<file path="src/rtl/bcpu_mem_arbiter.sv">
// Round-robin arbiter giving four requesters shared access to one synchronous RAM port.
// Grants are registered one cycle after the request; read data returns one cycle after its grant.
module bcpu_mem_arbiter #(
  parameter int ADDR_WIDTH = 10,
  parameter int DATA_WIDTH = 16
) (
  input  logic                    CLK,
  input  logic                    RESET_N,
  input  logic                    HOLD,
  input  logic [3:0]              REQ,
  input  logic [3:0]              WE,
  input  logic [4*ADDR_WIDTH-1:0] ADDR,
  input  logic [4*DATA_WIDTH-1:0] WDATA,
  output logic [3:0]              GNT,
  output logic [3:0]              RVALID,
  output logic [DATA_WIDTH-1:0]   RDATA,
  output logic                    MEM_EN,
  output logic                    MEM_WE,
  output logic [ADDR_WIDTH-1:0]   MEM_ADDR,
  output logic [DATA_WIDTH-1:0]   MEM_WDATA,
  input  logic [DATA_WIDTH-1:0]   MEM_RDATA
);

  logic [1:0] ptr;
  logic [1:0] gnt_id;
  logic [1:0] rd_id;
  logic       rd_pend;
  logic [3:0] eligible;
  logic       any_eligible;
  logic [1:0] winner;
  logic [1:0] cand;

  // Masking with the current grant keeps a requester from being granted twice in a row.
  always_comb begin
    eligible     = HOLD ? 4'b0000 : (REQ & ~GNT);
    any_eligible = |eligible;
    winner       = ptr;
    cand         = ptr;
    for (int k = 3; k >= 0; k--) begin
      cand = ptr + 2'(k);
      if (eligible[cand]) winner = cand;
    end
  end

  always_ff @(posedge CLK or negedge RESET_N) begin
    if (!RESET_N) begin
      GNT       <= 4'b0000;
      MEM_EN    <= 1'b0;
      MEM_WE    <= 1'b0;
      MEM_ADDR  <= '0;
      MEM_WDATA <= '0;
      ptr       <= 2'd0;
      gnt_id    <= 2'd0;
    end else if (any_eligible) begin
      GNT       <= 4'b0001 << winner;
      MEM_EN    <= 1'b1;
      MEM_WE    <= WE[winner];
      MEM_ADDR  <= ADDR[winner*ADDR_WIDTH +: ADDR_WIDTH];
      MEM_WDATA <= WDATA[winner*DATA_WIDTH +: DATA_WIDTH];
      ptr       <= winner + 2'd1;
      gnt_id    <= winner;
    end else begin
      GNT    <= 4'b0000;
      MEM_EN <= 1'b0;
    end
  end

  // The read stage captures the grant cycle so RVALID lines up with the RAM's one-cycle latency.
  always_ff @(posedge CLK or negedge RESET_N) begin
    if (!RESET_N) begin
      rd_pend <= 1'b0;
      rd_id   <= 2'd0;
    end else begin
      rd_pend <= MEM_EN & ~MEM_WE;
      rd_id   <= gnt_id;
    end
  end

  assign RVALID = rd_pend ? (4'b0001 << rd_id) : 4'b0000;
  assign RDATA  = MEM_RDATA;

endmodule

</file>
<file path="config.mk">
export PLATFORM = asap7
export DESIGN_NAME = bcpu_mem_arbiter
export DESIGN_NICKNAME = d
export VERILOG_FILES = /design/src/rtl/bcpu_mem_arbiter.sv
export SDC_FILE = /design/constraint.sdc
export NUM_CORES = 1
export LEC_CHECK = 0
export BUFFER_PORTS_ARGS = -buffer_cell BUFx2_ASAP7_75t_R
export CORE_MARGIN = 1
export CORE_UTILIZATION = 25
export CORNER = WC
export DETAILED_ROUTE_END_ITERATION = 16
export PLACE_DENSITY = 0.56
export SLEW_MARGIN = 20
export SYNTH_ARGS = -nofsm -noshare
export SYNTH_HDL_FRONTEND = slang
export SYNTH_SLANG_ARGS = --single-unit
export TNS_END_PERCENT = 50
</file>
<file path="constraint.sdc">
# times in ps, capacitances in fF
create_clock -name CLK -period 576 [get_ports CLK]
set_clock_uncertainty 15 [all_clocks]
set_input_delay 0 -clock CLK [delete_from_list [all_inputs] [get_ports CLK]]
set_output_delay 0 -clock CLK [all_outputs]
set_load 5 [all_outputs]
</file>
==> results.md, run 1 <==
* Layout cell share with drive strength beyond 1 at around 65%
* Net Sw Frac at 41.47%
* TritonCTS clock tree: done
* Clock buffer depth at 2
* Compound-Gate Fraction of Synth Area at between 30 and 40%
* Worst skew pair latency at between 80 and 90 ps
* Area of the multi-input gates at around 20 um^2
* LEAKAGE at 660.6 nW
* CP Class: register to register
* Relative slew slack at between 30 and 40%
* DR vias at around 4500
* Starting Density at around 25%
* Router iterations before antenna repair at 4
* WL per Instance at slightly below 2 um
* Simple-Gate Fraction of Synth Area at 16.54%
* Largest family of logic cells by synthesized area: compound AO/OA/AOI/OAI gates
* Worst setup EP type: register
* Die ar. at about 220 um^2
* Post-Syn Instances at a little over 300
* Worst EP required at 638 ps
* First-pass GRT wire length at ~2100 um
* Place WS at ~27 ps
* Reg2Reg Depth at 9
* CP Launch Type: register
* # rows at 47
* Pwr/cell area at a little over 7000 nW/um^2
* Register area at roughly 15 um^2
* Chip width at 14.83 um
* Mapped Area at about 40 um^2
* Adder-Cell Fraction of Synth Area at 0%
* XOR/XNOR Fraction of Synth Area at 0%
* Leading area contributor after synthesis: DFFASRHQNx1
* RSZ-0062 raised after global routing: no
* Vias per cell at ~6.2
* Worst-path fanout max at 31
* Clock root buffer: BUFx4
* Least-Margin Pin Slew at 214.0 ps
* Total grt overflow at 0
* Worst Slack Setup Final at between 15 and 20 ps
* Final #Nets at 768
* Synth area leaders: DFFASRHQNx1 (36%), OR4x1 (7.7%), OA221x2 (6.8%)
* Hold Crit Class: primary input to register
* Vias in the first global route at ~4400
* Synth-to-Final Area Change at 62.70%
* # diodes at 0
* Logic pwr share at 67.1%
* Peak supply drop at around 1.4 mV
* Fill cells at around 850
* Final setup violation count at 0
* Core area at ~160 um^2
* Clk sinks at 39
* Number of DRC markers in iteration 0 at between 100 and 150
* DRC at 0
* GRT Util Overall at 7.380%
* Synth warn at 1
* F_max at 1.786 GHz
* Hpwl dp at about 1000 um
* Worst Hold Path Cells at 5
* Die Ht at ~15 um
* Status: complete, no violations
* Sequential element share of the synthesized area at roughly 36%
* Internal power at between 0.2 and 0.3 mW
* Last weighted congestion value of the routability-driven placer at a little under 0.6
* Clock power share at between 8 and 9%
* Setup TNS at 0 ps
* Flop pwr share at 24.2%
* Yosys reg bits at 39
* Max Slew Vio Count at 0
* Sw power at roughly 0.20 mW
* Pin count of the biggest net entering global routing at 32
* Fin crit share at 97.23%
* Syn Area/Cell at between 0.1 and 0.15 um^2
* Post-synth top area share at a little over a third
* Distinct cells, synth at 31
* Final Hold Fails at 0
* Post-DRT Antenna Nets at 0
* Critical path arrival at 622 ps
* CTS buffer count at 5
* Htree depth at 2
* CTS clk-pin slew, worst paths at 35 ps
* Ports at approximately 180
* Max Cap Viol at 0
* Final period demand of the worst path at about 560 ps
* Overall routed net length at 1411 um
* Input/output buffers at 150
-- worst max-delay path, stage by stage, from the launching register on --
cell and delay [ps]:
DFFASRHQNx1 108, AND2x2 47, AND2x2 40, AO32x2 69, BUFx3 63, OR4x1 70
OA21x2 29, BUFx2 29, OA221x2 46, BUFx2 30
-- cells by family (layout without fill, tap and decap cells) --
| logic type | count (synthesis) | after routing |
|---|---|---|
| AO/OA/AOI/OAI | 101 | 101 |
| buffers and inverters | 96 | 389 |
| AND/OR/NAND/NOR | 70 | 70 |
| flip-flops | 39 | 39 |
| other | 1 | 39 |
-- layer usage --
| metal | vias to the layer above | track usage [%] | wire length (um) |
|---|---|---|---|
| M1 | 1735 | - | - |
| M2 | 2318 | 14.58 | 483 |
| M3 | 328 | 14.33 | 662 |
| M4 | 126 | 2.961 | 135 |
| M5 | 0 | 4.403 | 129 |
| M6 | 0 | 0 | 0 |
| M7 | - | 0 | 0 |
-- cells in the final DEF (no fill, tap or decap), drive strengths merged, types with 4 or more instances in the layout --
cell       netlist  final
OA21            26     26
OA221           12     12
AO21             6      6
AO33            12     12
OR2             12     12
OR4             31     31
BUF             40    333
INV             56     56
TIEHI            1     39
AO22            12     12
NAND2            4      4
OAI21           12     12
OR3              5      5
DFFASRHQN       39     39
AND3            10     10
AO221           12     12
AND2             5      5
-- Yosys cell counts (all sizes together) --
cell	count
DFFASRHQN	39
OA211	3
AO221	12
OAI22	1
OR3	5
AND3	10
NOR2	1
AO222	3
OA221	12
OA21	26
NAND2	4
OR2	12
AOI21	1
INV	56
OR4	31
AND4	1
AO22	12
TIEHI	1
AO33	12
AO32	1
OAI21	12
AND2	5
AO21	6
BUF	40
NOR3	1
-- through the flow --
stage,hold WS [ps],instances,power [mW],instance area (um^2),utilization (%)
CTS,-27.33,684,0.4552,63.42,39.05
floorplan,-43.25,345,0.3332,42.82,-
global route,3.495,732,0.4919,66.97,41.23
finish,5.599,732,0.4733,66.97,41.23
global placement,-14.90,561,0.3798,54.18,33.36
detailed placement,-14.90,561,0.3820,54.18,33.36
-- power by group through the flow --
stage | clock, mW | sequential, mW | combinational [mW]
final | 0.0411 | 0.115 | 0.318
after global routing | 0.0442 | 0.116 | 0.332
after CTS | 0.0417 | 0.115 | 0.298
after detailed placement | 0 | 0.117 | 0.265
after global placement | 0 | 0.116 | 0.263
after floorplan | 0 | 0.115 | 0.218
-- path summary, 6_finish.rpt --
check                           slack [ps]           end      start
min in group asynchronous                9   MEM_ADDR[7]    RESET_N
max in group asynchronous              491  MEM_WDATA[6]    RESET_N
worst max register to register          16   MEM_ADDR[6]     GNT[0]
worst min-delay path                     6        ptr[1]     REQ[2]
worst max-delay path                    16   MEM_ADDR[6]     GNT[0]
worst min register to register          59      rd_id[1]  gnt_id[1]
-- sequential cells by signal, summed over array words and instances (netlist names) --
signal / count
MEM_ADDR: 10
MEM_WDATA: 16
rd_pend: 1
rd_id: 2
ptr: 2
MEM_WE: 1
GNT: 4
gnt_id: 2
MEM_EN: 1
-- cell type report --
class                           count  area share, %
Timing Repair Buffer              325          35.51
Multi-Input combinational cell    171          30.68
Sequential cell                    39          22.08
Tap cell                           94          4.093
Inverter                           56          3.810
Tie cell                           39          2.547
Clock buffer                        8          1.285
-- repair_timing --
| item | 4_1_cts | 5_1_grt |
|---|---|---|
| hold endpoints to repair | 63 | 13 |
| setup endpoints to repair | 0 | 9 |
| setup buffers | 0 | 1 |
| hold buffers | 115 | 47 |
| resized for setup | 0 | 2 |
No activity file was read; power rests on OpenSTA's default activity.
==> inputs of run 2 (changes only) <==
--- a/config.mk
+++ b/config.mk
@@ -6,11 +6,13 @@
 export NUM_CORES = 1
 export LEC_CHECK = 0
 export BUFFER_PORTS_ARGS = -buffer_cell BUFx2_ASAP7_75t_R
+export CELL_PAD_IN_SITES_DETAIL_PLACEMENT = 1
+export CELL_PAD_IN_SITES_GLOBAL_PLACEMENT = 1
 export CORE_MARGIN = 1
 export CORE_UTILIZATION = 25
 export CORNER = WC
 export DETAILED_ROUTE_END_ITERATION = 16
-export PLACE_DENSITY = 0.56
+export PLACE_DENSITY = 0.69
 export SLEW_MARGIN = 20
 export SYNTH_ARGS = -nofsm -noshare
 export SYNTH_HDL_FRONTEND = slang
==> results.md, run 2 (synthesized netlist as in run 1, its figures left out) <==
* # diodes at 0
* Worst path cell trace: INVx2 > OR4x1 > OAI22x1 > BUFx3 > OR4x1 > OAI21x1 > BUFx2 > AO222x2 > BUFx2
* Most common cell after layout, fill and taps aside: BUFx2
* Synth-to-Final Area Change at 65.64%
* Starting Density at 25.34%
* Fin crit share at 97.49%
* CP Class: register to register
* Largest registers: MEM_WDATA (16), MEM_ADDR (10), GNT (4)
* Place WS at around 23 ps
* Peak supply drop at ~1.4 mV
* Pin count of the biggest net entering global routing at 32
* Least-Margin Pin Slew at approximately 170 ps
* Net Sw Frac at 42.18%
* Delay-heaviest family, CP: buffers and inverters
* GRT Util Overall at slightly below 8%
* Max Cap Viol at 0
* DRC at 0
* Sw power at between 0.15 and 0.2 mW
* Ports at 183
* Final period demand of the worst path at ~560 ps
* Clock root buffer: BUFx4
* M2 wire length at ~550 um
* Last weighted congestion value of the routability-driven placer at around 0.57
* Router iterations before antenna repair at 4
* Vias per cell at between 6 and 7
* Post-DRT Antenna Nets at 0
* Critical path arrival at ~630 ps
* Setup TNS at 0 ps
* Logic pwr share at approximately two thirds
* # rows at 47
* Flop pwr share at about a quarter
* WL per Instance at 2.163 um
* M4 WL at roughly 120 um
* Most flops, register: MEM_WDATA
* Clk sinks at 39
* Hpwl dp at roughly 1100 um
* RSZ-0062 raised after global routing: no
* Crit-path max cell delay at ~110 ps
* Die ar. at about 220 um^2
* CP Launch Type: register
* Clock power share at about a tenth
* Overall routed net length at 1616 um
* Buf+Inv Stages, Crit Path at 4
* Pwr/cell area at around 6900 nW/um^2
* First-pass GRT wire length at 2199 um
* Total grt overflow at 0
* Worst-path fanout max at 31
* TritonCTS clock tree: done
* Hold Crit Class: primary input to register
* Worst hold slack at a little under 4 ps
* Max reg flops at 16
* Status: complete, no violations
* Core area at 162.4 um^2
* Final setup violation count at 0
* DR vias at about 4600
* Worst setup EP type: register
* CTS clk-pin slew, worst paths at 36 ps
* Htree depth at 2
* CTS buffer count at 5
* Die Ht at between 10 and 15 um
* Number of DRC markers in iteration 0 at 74
* Final Hold Fails at 0
* Final #Nets at 783
* Layout cell share with drive strength beyond 1 at 66.00%
* Worst EP required at roughly 640 ps
* Max Slew Vio Count at 0
* Most frequent cells in the layout: BUFx2 (336), INVx1 (50), DFFASRHQNx1 (39), TIEHIx1 (39), OR4x1 (31)
* Worst skew pair latency at between 80 and 90 ps
* Input/output buffers at 150
* Critical path's slowest cell: DFFASRHQNx1
* Post-CTS Setup Inserts at 0
* F_max at between 1.5 and 2 GHz
* Clock buffer depth at 2
* Vias in the first global route at approximately 4500
* Internal power at roughly 0.27 mW
* Relative slew slack at between 40% and 50%
* LEAKAGE at 675.5 nW
* M3 wire len at 825 um
* Worst Slack Setup Final at around 14 ps
* Chip width at 14.83 um
* R2r setup slk at 14 ps
[run 2: cell types whose count changed in the layout (fill, tap and decap cells not counted), sizes merged]
cell	before	now
BUF	333	347
INV	56	57
[run 2: path summary, 6_finish.rpt]
kind                          endpoint  startpoint  cells after the start
max                        MEM_ADDR[3]      ptr[0]                      9
min                             MEM_EN      REQ[0]                      4
max reg2reg                MEM_ADDR[3]      ptr[0]                      9
min reg2reg                   rd_id[1]   gnt_id[1]                      1
max in group asynchronous       GNT[0]     RESET_N                      5
min in group asynchronous       ptr[0]     RESET_N                      5
[run 2: worst reg2reg max path: stages, from the launching register on]
cell	delay, ps
DFFASRHQNx1	114
INVx2	32
OR4x1	78
OAI22x1	43
BUFx3	83
OR4x1	54
OAI21x1	19
BUFx2	34
AO222x2	59
BUFx2	30
[run 2: layer usage]
layer	global-route usage, %	share of wire, %
M2	15.32	34
M3	16.15	51
M4	2.574	7.4
M5	3.706	7.2
M6	0	0
M7	0	0
[run 2: area by class of cell]
cell class,instances,area [um^2]
Fill cell,1149,94.23
Timing Repair Buffer,340,24.90
Multi-Input combinational cell,171,20.54
Sequential cell,39,14.78
Tap cell,94,2.741
Inverter,56,2.552
Tie cell,39,1.706
Clock buffer,7,0.8602
Clock inverter,1,0.08748
[run 2: power by group through the flow]
stage / Clock, mW / Sequential (mW) / Combinational [mW]
after floorplan: 0 / 0.115 / 0.218
after global placement: 0 / 0.117 / 0.264
after detailed placement: 0 / 0.118 / 0.267
after CTS: 0.0444 / 0.116 / 0.300
after global routing: 0.0467 / 0.118 / 0.325
final: 0.0437 / 0.116 / 0.311
[run 2: timing repair]
action                                  4_1_cts  5_1_grt
endpoints found under the hold margin        63       15
hold buffers                                115       63
endpoints found under the setup margin        0        3
gates resized for setup                       0        1
[run 2: through the flow]
step / instance area, um^2 / util [%] / power (mW) / cells
final: 68.18 / 41.98 / 0.4705 / 747
after global routing: 68.18 / 41.98 / 0.4889 / 747
after CTS: 63.57 / 39.14 / 0.4600 / 684
after detailed placement: 54.24 / 33.40 / 0.3848 / 561
after global placement: 54.24 / 33.40 / 0.3811 / 561
after floorplan: 42.82 / - / 0.3332 / 345
==> inputs of run 3 (changes only) <==
--- a/config.mk
+++ b/config.mk
@@ -9,10 +9,11 @@
 export CELL_PAD_IN_SITES_DETAIL_PLACEMENT = 1
 export CELL_PAD_IN_SITES_GLOBAL_PLACEMENT = 1
 export CORE_MARGIN = 1
-export CORE_UTILIZATION = 25
+export CORE_UTILIZATION = 34
 export CORNER = WC
 export DETAILED_ROUTE_END_ITERATION = 16
-export PLACE_DENSITY = 0.69
+export PLACE_DENSITY = 0.87
+export SKIP_CTS_REPAIR_TIMING = 1
 export SLEW_MARGIN = 20
 export SYNTH_ARGS = -nofsm -noshare
 export SYNTH_HDL_FRONTEND = slang
==> results.md, run 3 (synthesized netlist as in run 1, its figures left out) <==
* Final Hold Fails at 20
* Total power draw at between 0.4 and 0.5 mW
* Least-Margin Pin Slew at around 210 ps
* Overall routed net length at 1478 um
* Max Cap Viol at 0
* Clock root buffer: BUFx4
* Pwr/cell area at around 7200 nW/um^2
* Clk sinks at 39
* Final #Nets at approximately 720
* Max Slew Vio Count at 0
* Ports at around 180
* Input/output buffers at 150
* Die Ht at around 13 um
* Clock power share at a little under a tenth
* DRC at 0
* Post-placement cell area at between 50 and 60 um^2
* Layout cell share with drive strength beyond 1 at between 60% and 70%
* First-pass GRT wire length at between 1500 and 2000 um
* CTS clk-pin slew, worst paths at about 40 ps
* Worst skew pair latency at 83 ps
* TritonCTS clock tree: done
* Clock buffer depth at 2
* Router iterations before antenna repair at 5
* Relative slew slack at 34.72%
* Pin count of the biggest net entering global routing at 32
* GRT Util Overall at just under 9%
* Chip width at about 13 um
* Most common cell after layout, fill and taps aside: BUFx2
* Setup TNS at 0 ps
* Failing checks: negative hold slack
* Sw power at a little under 0.2 mW
* Most flops, register: MEM_WDATA
* Peak supply drop at 2.980 mV
* Total grt overflow at 0
* Largest registers: MEM_WDATA (16), MEM_ADDR (10), GNT (4)
* DR vias at about 4400
* Final setup violation count at 0
* Logic pwr share at 64.9%
* F_max at roughly 1.8 GHz
* CP Class: register to register
* Critical path arrival at between 600 and 700 ps
* Final period demand of the worst path at around 570 ps
* Hold Crit Class: primary input to register
* Fin crit share at between 90% and 100%
* # rows at 40
* Htree depth at 2
* Hpwl dp at ~980 um
* Status: complete, but fails checks
* Vias in the first global route at ~3900
* Vias per cell at between 6 and 7
* Worst setup EP type: register
* Worst EP required at ~640 ps
* Core Util, Final at a little over half
* Die ar. at approximately 170 um^2
* Net Sw Frac at approximately 43%
* LEAKAGE at 606.4 nW
* Most frequent cells in the layout: BUFx2 (270), INVx1 (50), DFFASRHQNx1 (39), TIEHIx1 (39), OR4x1 (31)
* Internal power at between 0.2 and 0.3 mW
* Worst hold slack at -29.34 ps
* Flop pwr share at 25.6%
* WL per Instance at roughly 2.2 um
* Number of DRC markers in iteration 0 at between 100 and 150
* Max reg flops at 16
* Finished Cell Area at around 63 um^2
* CP Launch Type: register
* Synth-to-Final Area Change at 52.57%
* Core area at 118.4 um^2
* Post-DRT Antenna Nets at 0
* # diodes at 0
* Place WS at 23.03 ps
* Worst Slack Setup Final at 5.598 ps
* Worst-path fanout max at 31
* Starting Density at around a third
* CTS buffer count at 5
* Last weighted congestion value of the routability-driven placer at 0.5508
[run 3: layer usage]
metal	GRT usage, %	vias up	wire length, um
M5	4.103	0	110
M4	3.398	127	165
M2	18.00	2293	451
M1	-	1631	-
M7	0	-	0
M3	17.76	379	751
M6	0.2257	0	0
[run 3: cell type report]
class | instances | area (um^2)
clock buffer | 6 | 0.7144
clock inverter | 2 | 0.1750
fill | 913 | 55.59
inverter | 56 | 2.552
multi-input combinational | 171 | 20.53
sequential | 39 | 14.78
tap | 80 | 2.333
tie | 39 | 1.706
timing repair buffer | 273 | 20.00
[run 3: path summary, 6_finish.rpt]
check / depth (start not counted) / slack (ps) / to / from
worst max-delay path: 8 / 6 / MEM_ADDR[2] / GNT[0]
worst min-delay path: 3 / -29 / MEM_ADDR[1] / ADDR[1]
worst min register to register: 1 / 62 / rd_id[1] / gnt_id[1]
max in group asynchronous: 5 / 472 / MEM_WDATA[5] / RESET_N
min in group asynchronous: 5 / 9 / ptr[0] / RESET_N
worst max register to register: 8 / 6 / MEM_ADDR[2] / GNT[0]
[run 3: power groups by stage]
| stage | Sequential (mW) | Clock, mW | Combinational [mW] |
|---|---|---|---|
| 2_1_floorplan | 0.115 | 0 | 0.218 |
| 3_3_place_gp | 0.116 | 0 | 0.261 |
| 3_5_place_dp | 0.117 | 0 | 0.266 |
| 4_1_cts | 0.115 | 0.0427 | 0.266 |
| 5_1_grt | 0.117 | 0.0446 | 0.303 |
| 6_report | 0.115 | 0.0424 | 0.292 |
[run 3: per-stage QoR]
| step | std cells | hold WS, ps |
|---|---|---|
| detailed placement | 546 | -14.90 |
| global route | 666 | -31.27 |
| global placement | 546 | -14.90 |
| finish | 666 | -29.34 |
| floorplan | 345 | -43.25 |
| CTS | 554 | -74.11 |
[run 3: worst max-delay path, stage by stage (launching register included)]
cell and delay (ps):
DFFASRHQNx1 118, AND2x2 49, AND2x2 39, AO32x2 68, BUFx2 85, OR4x1 77
OA21x2 33, OA221x2 47, BUFx2 30
